`config.mk`:
```
export PLATFORM = asap7
export DESIGN_NAME = alu_issue_ctrl
export DESIGN_NICKNAME = d
export VERILOG_FILES = /design/src/rtl/alu_issue_ctrl.sv
export SDC_FILE = /design/constraint.sdc
export NUM_CORES = 1
export LEC_CHECK = 0
export BUFFER_PORTS_ARGS = -buffer_cell BUFx2_ASAP7_75t_R
export CORE_MARGIN = 1.2
export CORE_UTILIZATION = 25
export CORNER = BC
export DETAILED_ROUTE_END_ITERATION = 6
export SYNTH_ARGS = -nofsm -noshare
export SYNTH_HDL_FRONTEND = slang
export SYNTH_SLANG_ARGS = --single-unit
export TNS_END_PERCENT = 5
```
`constraint.sdc`:
```
# times in ps, capacitances in fF
create_clock -name clk -period 520 [get_ports clk]
set_input_delay 104 -clock clk [delete_from_list [all_inputs] [get_ports clk]]
set_output_delay 104 -clock clk [all_outputs]
set_load 1 [all_outputs]
```
`src/rtl/alu_issue_ctrl.sv`:
```
// rtl/alu_issue_ctrl.sv - issue/writeback controller for the 4-bit combinational alu
//
// Purpose:
//   Holds a small register file and accepts one instruction at a time on a
//   valid/ready input channel.
//   - LOAD writes an immediate value into a register.
//   - An ALU op drives the external alu from the register file for one EXEC
//     cycle, then writes R back and captures CF into a sticky carry bit.
//   Each completed instruction is reported on a valid/ready output channel.
//
// Optional feature (macro ALU_ISSUE_ZERO_FLAG_EN):
//   Adds a registered zf output. zf is set on every register write when the
//   written value is zero.
//
// Ports:
//   clk, rst                    clock, synchronous active-high reset
//   in_valid/in_ready           instruction handshake
//   in_kind                     0 = ALU op, 1 = LOAD immediate
//   in_op, in_rd, in_rs1,
//   in_rs2, in_imm              instruction fields
//   alu_a, alu_b, alu_op        to the alu (zero outside EXEC)
//   alu_r, alu_cf               from the alu
//   out_valid/out_ready         completion handshake
//   out_rd, out_result          completion record
//   cf                          sticky carry register
//   dbg_sel, dbg_data           combinational register-file read
//   zf                          zero flag (only with ALU_ISSUE_ZERO_FLAG_EN)

module alu_issue_ctrl #(
    parameter int DATA_W  = 4,
    parameter int REG_CNT = 4,
    parameter int ADDR_W  = 2
) (
    input  logic              clk,
    input  logic              rst,
    input  logic              in_valid,
    output logic              in_ready,
    input  logic              in_kind,
    input  logic [1:0]        in_op,
    input  logic [ADDR_W-1:0] in_rd,
    input  logic [ADDR_W-1:0] in_rs1,
    input  logic [ADDR_W-1:0] in_rs2,
    input  logic [DATA_W-1:0] in_imm,
    output logic [DATA_W-1:0] alu_a,
    output logic [DATA_W-1:0] alu_b,
    output logic [1:0]        alu_op,
    input  logic [DATA_W-1:0] alu_r,
    input  logic              alu_cf,
    output logic              out_valid,
    input  logic              out_ready,
    output logic [ADDR_W-1:0] out_rd,
    output logic [DATA_W-1:0] out_result,
    output logic              cf,
`ifdef ALU_ISSUE_ZERO_FLAG_EN
    output logic              zf,
`endif
    input  logic [ADDR_W-1:0] dbg_sel,
    output logic [DATA_W-1:0] dbg_data
);

    typedef enum logic [1:0] {
        IDLE = 2'd0,
        EXEC = 2'd1,
        DONE = 2'd2
    } state_t;

    state_t state;
    state_t state_nxt;

    logic [DATA_W-1:0] regs [REG_CNT];

    // Only the fields needed after the accept edge are kept. LOAD commits
    // its immediate on the accept edge itself, so kind and imm never need
    // to outlive that edge.
    logic [1:0]        op_q;
    logic [ADDR_W-1:0] rd_q;
    logic [ADDR_W-1:0] rs1_q;
    logic [ADDR_W-1:0] rs2_q;

    assign dbg_data = regs[dbg_sel];

    // State register
    always_ff @(posedge clk) begin
        if (rst) begin
            state <= IDLE;
        end else begin
            state <= state_nxt;
        end
    end

    // Next-state logic and the state-decoded outputs
    always_comb begin
        state_nxt = state;
        in_ready  = 1'b0;
        out_valid = 1'b0;
        alu_a     = '0;
        alu_b     = '0;
        alu_op    = 2'b00;
        case (state)
            IDLE: begin
                in_ready = 1'b1;
                if (in_valid) begin
                    state_nxt = in_kind ? DONE : EXEC;
                end
            end
            EXEC: begin
                alu_a     = regs[rs1_q];
                alu_b     = regs[rs2_q];
                alu_op    = op_q;
                state_nxt = DONE;
            end
            DONE: begin
                out_valid = 1'b1;
                if (out_ready) begin
                    state_nxt = IDLE;
                end
            end
            default: begin
                state_nxt = IDLE;
            end
        endcase
    end

    // Datapath: field latch, register file, completion record, flags.
    // An EXEC cycle interrupted by rst never reaches its writeback because
    // the reset branch takes priority.
    always_ff @(posedge clk) begin
        if (rst) begin
            for (int i = 0; i < REG_CNT; i++) begin
                regs[i] <= '0;
            end
            op_q       <= 2'b00;
            rd_q       <= '0;
            rs1_q      <= '0;
            rs2_q      <= '0;
            cf         <= 1'b0;
            out_rd     <= '0;
            out_result <= '0;
`ifdef ALU_ISSUE_ZERO_FLAG_EN
            zf         <= 1'b0;
`endif
        end else begin
            case (state)
                IDLE: begin
                    if (in_valid) begin
                        op_q  <= in_op;
                        rd_q  <= in_rd;
                        rs1_q <= in_rs1;
                        rs2_q <= in_rs2;
                        if (in_kind) begin
                            regs[in_rd] <= in_imm;
                            out_rd      <= in_rd;
                            out_result  <= in_imm;
`ifdef ALU_ISSUE_ZERO_FLAG_EN
                            zf          <= (in_imm == '0);
`endif
                        end
                    end
                end
                EXEC: begin
                    // Sources were read combinationally this cycle, so an
                    // aliased rd sees the old value on the read side.
                    regs[rd_q] <= alu_r;
                    cf         <= alu_cf;
                    out_rd     <= rd_q;
                    out_result <= alu_r;
`ifdef ALU_ISSUE_ZERO_FLAG_EN
                    zf         <= (alu_r == '0);
`endif
                end
                default: begin
                end
            endcase
        end
    end

endmodule

```
==> results of run 1 <==
==> layer usage <==
layer / GRT usage, % / vias up / routed length (um)
M7: 0 / - / 0
M6: 0 / 0 / 0
M5: 1.42 / 0 / 27
M4: 1.51 / 29 / 51
M3: 8.03 / 124 / 306
M2: 11.2 / 1276 / 298
M1: - / 974 / -
==> final timing paths <==
| check | cells past startpoint | start | slack (ps) | to |
|---|---|---|---|---|
| setup reg to reg | 5 | state[1] | 269 | regs[1][2] |
| hold reg to reg | 2 | regs[3][3] | 47 | regs[3][3] |
| setup / recovery | 4 | state[0] | 197 | alu_b[2] |
| hold / removal | 2 | regs[3][3] | 47 | regs[3][3] |
==> stage by stage <==
| stage | area [um2] | setup slack, ps | cells | hold WS [ps] | util [%] |
|---|---|---|---|---|---|
| after floorplan | 31.3 | 225 | 261 | 44.1 | - |
| after global placement | 35.4 | 198 | 367 | 46.8 | 29.5 |
| after detailed placement | 35.4 | 194 | 367 | 46.5 | 29.5 |
| after CTS | 36.8 | 196 | 375 | 47.0 | 30.7 |
| after global routing | 36.8 | 187 | 375 | 49.0 | 30.7 |
| final | 36.8 | 197 | 375 | 46.9 | 30.7 |
==> power by group through the flow <==
| stage | Sequential [mW] | Clock (mW) | Combinational, mW |
|---|---|---|---|
| after floorplan | 0.127 | 0 | 0.0497 |
| final | 0.129 | 0.113 | 0.0561 |
| after CTS | 0.129 | 0.113 | 0.0564 |
| after global routing | 0.129 | 0.117 | 0.0593 |
| after detailed placement | 0.132 | 0 | 0.0563 |
| after global placement | 0.133 | 0 | 0.0559 |
==> cell usage after synthesis, types with 2 or more instances <==
master     n
OAI21x1   12
NAND2x1   41
OA21x2    16
AND3x1     9
OR3x1     11
BUFx2     15
OA211x2   36
INVx2      2
AND4x1     4
INVx1     31
BUFx3      3
AND2x2     3
AO32x1     4
DFFHQNx1  37
NOR2x1     7
OR4x1      3
AO21x1    15
AOI22x1    4
==> cell type report <==
type,instances,area [um2],area share (%)
Sequential cell,37,10.8,29.3
Tap cell,80,2.33,6.33
Multi-Input combinational cell,171,17.5,47.4
Timing Repair Buffer,46,3.35,9.11
Clock buffer,8,1.41,3.84
Inverter,33,1.47,4.00
==> worst max-delay path: stages, from the launching register on <==
cell      delay (ps)
DFFHQNx1          59
INVx1             43
AND2x2            37
OA21x2            20
BUFx2             13
==> kinds of logic (layout without fill, tap and decap cells) <==
group	after synthesis	in the layout	share of synthesized area, %
AOI/OAI and AO/OA	91	91	32.7
buffers and inverters	53	87	9.86
DFF	37	37	34.4
and+or+nand+nor	80	80	23.0
==> summary.txt, run 1 <==
ys async rst share: 0%
crit end category: output port
die width: 13.6 um
relative slew slack: 63.7%
Synth Flop Type: DFFHQNx1
DR pass1 iterations: 3
Pint: 0.221 mW
Initial Util: 26.1%
Req. time, crit path: 416 ps
largest net degree at the start of global routing: 28
maximum clock rate: 3.09 GHz
Power Density: 8080 mW/mm2
Hold Buf Count CTS: 0
CTS tree: built
crit start category: flip-flop
Hold Crit Class: flip-flop to flip-flop
worst setup path category: flip-flop to output port
Final #Nets: 318
syn_nets: 285
area grow syn2layout: 17.5%
GP Congestion: 0.517
critical path arrival: 219 ps
Pwr Total: 0.298 mW
number of fill cells in the layout: 562
Routed wire per std cell: 1.82 um
clk slew on worst S/H paths: 18 ps
core area: 120 um2
largest cells by area after synthesis: DFFHQNx1 34%, OA211x2 13%, NAND2x1 11%
postcts setup bufs: 0
Synth cell types: 26
DP HPWL: 542 um
setup TNS: 0 ps
Die Y: 13.6 um
Leak: 22.8 nW
Tcrit/Tclk final: 62.1%
outcome: completed
# DRC: 0
PostCTS Resize Cnt: 0
Vias/cell: 6.41
Syn Std Cell Area: 31.3 um2
Yosys reg bits: 37
Final Routed Wirelength: 682 um
clk_skew: 2.39 ps
Psw: 0.0764 mW
fin. max-slew vios: 0
Hold Fails Final Rpt: 0
crit-path max FO: 13
Root Buffer: BUFx4
cell count after synthesis: 261
clock power share: 37.9%
VDD IR-drop max: 2.11 mV
I/O pin cnt: 47
vias in the first global route: 2219
most common cell after layout, fill and taps aside: BUFx2
CTS Buf Count: 5
worst slew pin tran: 116 ps
worst-skew pair later-pin latency: 42 ps
ant diodes: 0
DIE AREA: 185 um2
Vias: 2403
Switching Share: 25.7%
post-route ant nets: 0
Comb pwr share: 18.9%
first-pass GRT wire length: 1.08 mm
Row Count: 40
DR iter-0 viols: 68
cell taking the most area after synthesis: DFFHQNx1
register share of total power: 43.2%
post-synthesis sequential area ratio: 34.4%
clk buf depth: 2
Avg Inst Size Synth: 0.120 um2
PortBufs: 46
gr usage total: 4.51%
Yosys warnings: 1
share of cells above drive strength 1: 38.3%
total grt overflow: 0
clock sinks: 37
Final Critical Period: 323 ps
Setup-failing EPs final: 0
unrepaired setup endpoints after global routing: no
maxcap violations: 0
CTS HTree Levels: 2
top cell type's share of synthesized area: 34.4%
most frequent cells in the layout: 46 x BUFx2, 41 x NAND2x1, 37 x DFFHQNx1
(Power assumes the default switching activity.)
==> inputs of run 2 (changes only) <==
==> constraint.sdc (replaced) <==
# times in ps, capacitances in fF
create_clock -name clk -period 300 [get_ports clk]
set_input_delay 60 -clock clk [delete_from_list [all_inputs] [get_ports clk]]
set_output_delay 60 -clock clk [all_outputs]
set_load 1 [all_outputs]
==> run 2 against run 1 <==
Against the previous run:
- combinational power rose by 77%
- die area did not move
- final cell count rose by 0.80%
- total power rose by 61%
- worst setup slack got worse by 170 ps
- clock-buffer cell count fell by 1
- via count rose by 1.7%
- register-to-register slack got worse by 190 ps
- largest cell class unchanged
==> summary.txt, run 2 (synthesis gave the netlist of run 1 again) <==
number of fill cells in the layout: 591 (was 562)
Req. time, crit path: 240 ps (was 416 ps)
clk buf depth: 2 (unchanged)
clk_skew: 2.20 ps (was 2.39 ps)
most common cell after layout, fill and taps aside: BUFx2 (unchanged)
VDD IR-drop max: 3.79 mV (was 2.11 mV)
share of cells above drive strength 1: 38.9% (was 38.3%)
clk slew on worst S/H paths: 17 ps (was 18 ps)
Power Density: 13000 mW/mm2 (was 8080 mW/mm2)
total grt overflow: 0 (unchanged)
maximum clock rate: 3.60 GHz
final instance area: 36.8 um2 (unchanged)
Die Y: 13.6 um (unchanged)
worst slew pin tran: 102 ps (was 116 ps)
largest net degree at the start of global routing: 18 (was 28)
unrepaired setup endpoints after global routing: no (unchanged)
outcome: completed (unchanged)
Final Routed Wirelength: 690 um (was 682 um)
Worst path max stage delay: 58 ps (was 59 ps)
area grow syn2layout: 17.5% (unchanged)
critical path arrival: 218 ps (was 219 ps)
setup TNS: 0 ps (unchanged)
Hold Fails Final Rpt: 0 (unchanged)
Root Buffer: BUFx4 (unchanged)
CP max-delay cell: DFFHQNx1 (unchanged)
die width: 13.6 um (unchanged)
most frequent cells in the layout: 46 x BUFx2, 41 x NAND2x1, 37 x DFFHQNx1 (unchanged)
crit-path max FO: 13 (unchanged)
core area: 120 um2 (unchanged)
Routed wire per std cell: 1.83 um (was 1.82 um)
worst setup path category: flip-flop to output port (unchanged)
Hold Buf Count CTS: 0 (unchanged)
Row Count: 40 (unchanged)
post-route ant nets: 0 (unchanged)
fin. max-slew vios: 0 (unchanged)
placed cell area: 35.8 um2 (was 35.4 um2)
gr usage total: 4.49% (was 4.51%)
Vias: 2443 (was 2403)
I/O pin cnt: 47 (unchanged)
Critical Path, Cell by Cell: INVx1 > AND2x2 > OA21x2 > BUFx2 (unchanged)
Final Critical Period: 278 ps
postcts setup bufs: 0 (unchanged)
DR pass1 iterations: 4 (was 3)
worst-skew pair later-pin latency: 42 ps (about the same)
Hold Crit Class: input port to flip-flop (was flip-flop to flip-flop)
crit start category: flip-flop (unchanged)
DP HPWL: 551 um (was 542 um)
Final #Nets: 322 (was 318)
clock sinks: 37 (unchanged)
crit end category: output port (unchanged)
Setup-failing EPs final: 0 (unchanged)
DIE AREA: 185 um2 (unchanged)
CTS tree: built (unchanged)
DR iter-0 viols: 48 (was 68)
# DRC: 0 (unchanged)
Initial Util: 26.1% (unchanged)
vias in the first global route: 2191 (was 2219)
CTS HTree Levels: 2 (unchanged)
maxcap violations: 0 (unchanged)
GP Congestion: 0.525 (was 0.517)
relative slew slack: 68.3% (was 63.7%)
Vias/cell: 6.46 (was 6.41)
Tcrit/Tclk final: 92.6%
PortBufs: 46 (unchanged)
PostCTS Resize Cnt: 0 (unchanged)
first-pass GRT wire length: 1.05 mm (was 1.08 mm)
Leak: 22.7 nW (was 22.8 nW)
ant diodes: 0 (unchanged)
CTS Buf Count: 5 (unchanged)
## run 2: cell types whose count changed in the layout (fill, tap and decap cells not counted), sizes merged
cell and delta:
BUF +3
## run 2: final timing paths
check,cells after the start,from,endpoint,slack [ps]
max reg2reg,5,state[1],regs[2][2],80
max,4,state[0],alu_a[0],22
min reg2reg,2,regs[3][0],regs[3][0],46
min,3,out_ready,state[1],35
## run 2: area by class of cell
class	count	area, um2	share of cell area (%)
Clock buffer	7	1.06	2.89
Inverter	33	1.47	4.00
Sequential cell	37	10.8	29.3
Multi-Input combinational cell	171	17.5	47.4
Tap cell	80	2.33	6.33
Timing Repair Buffer	50	3.70	10.1
## run 2: through the flow
step / utilization (%) / setup slack, ps / instances / power (mW) / hold WS [ps]
finish: 30.7 / 22.2 / 378 / 0.478 / 35.0
global route: 30.7 / 16.2 / 378 / 0.491 / 34.2
detailed placement: 29.8 / 70.9 / 371 / 0.329 / 45.9
floorplan: - / 92.9 / 261 / 0.307 / 44.1
CTS: 30.7 / 23.6 / 378 / 0.480 / 35.5
global placement: 29.8 / 73.8 / 371 / 0.328 / 46.0
## run 2: where the power goes
group          switching [mW]  internal, mW  total (mW)  leakage [nW]
sequential             0.0173         0.205       0.223          5.99
combinational          0.0484        0.0506      0.0991          15.8
clock                  0.0639        0.0922       0.156         0.924
total                   0.130         0.348       0.478          22.7
## run 2: worst max-delay path: cells and delay by family, from the launching register on
kind	cells	cell delay [ps]
AO/OA/AOI/OAI	1	21
AND/OR/NAND/NOR	1	38
buffers and inverters	2	55
flip-flops	1	58
## run 2: per-layer routing
metal	GRT usage (%)	wire [um]
M2	10.4	290
M3	7.73	290
M4	1.97	58
M5	2.15	50
M6	0	0
M7	0	0
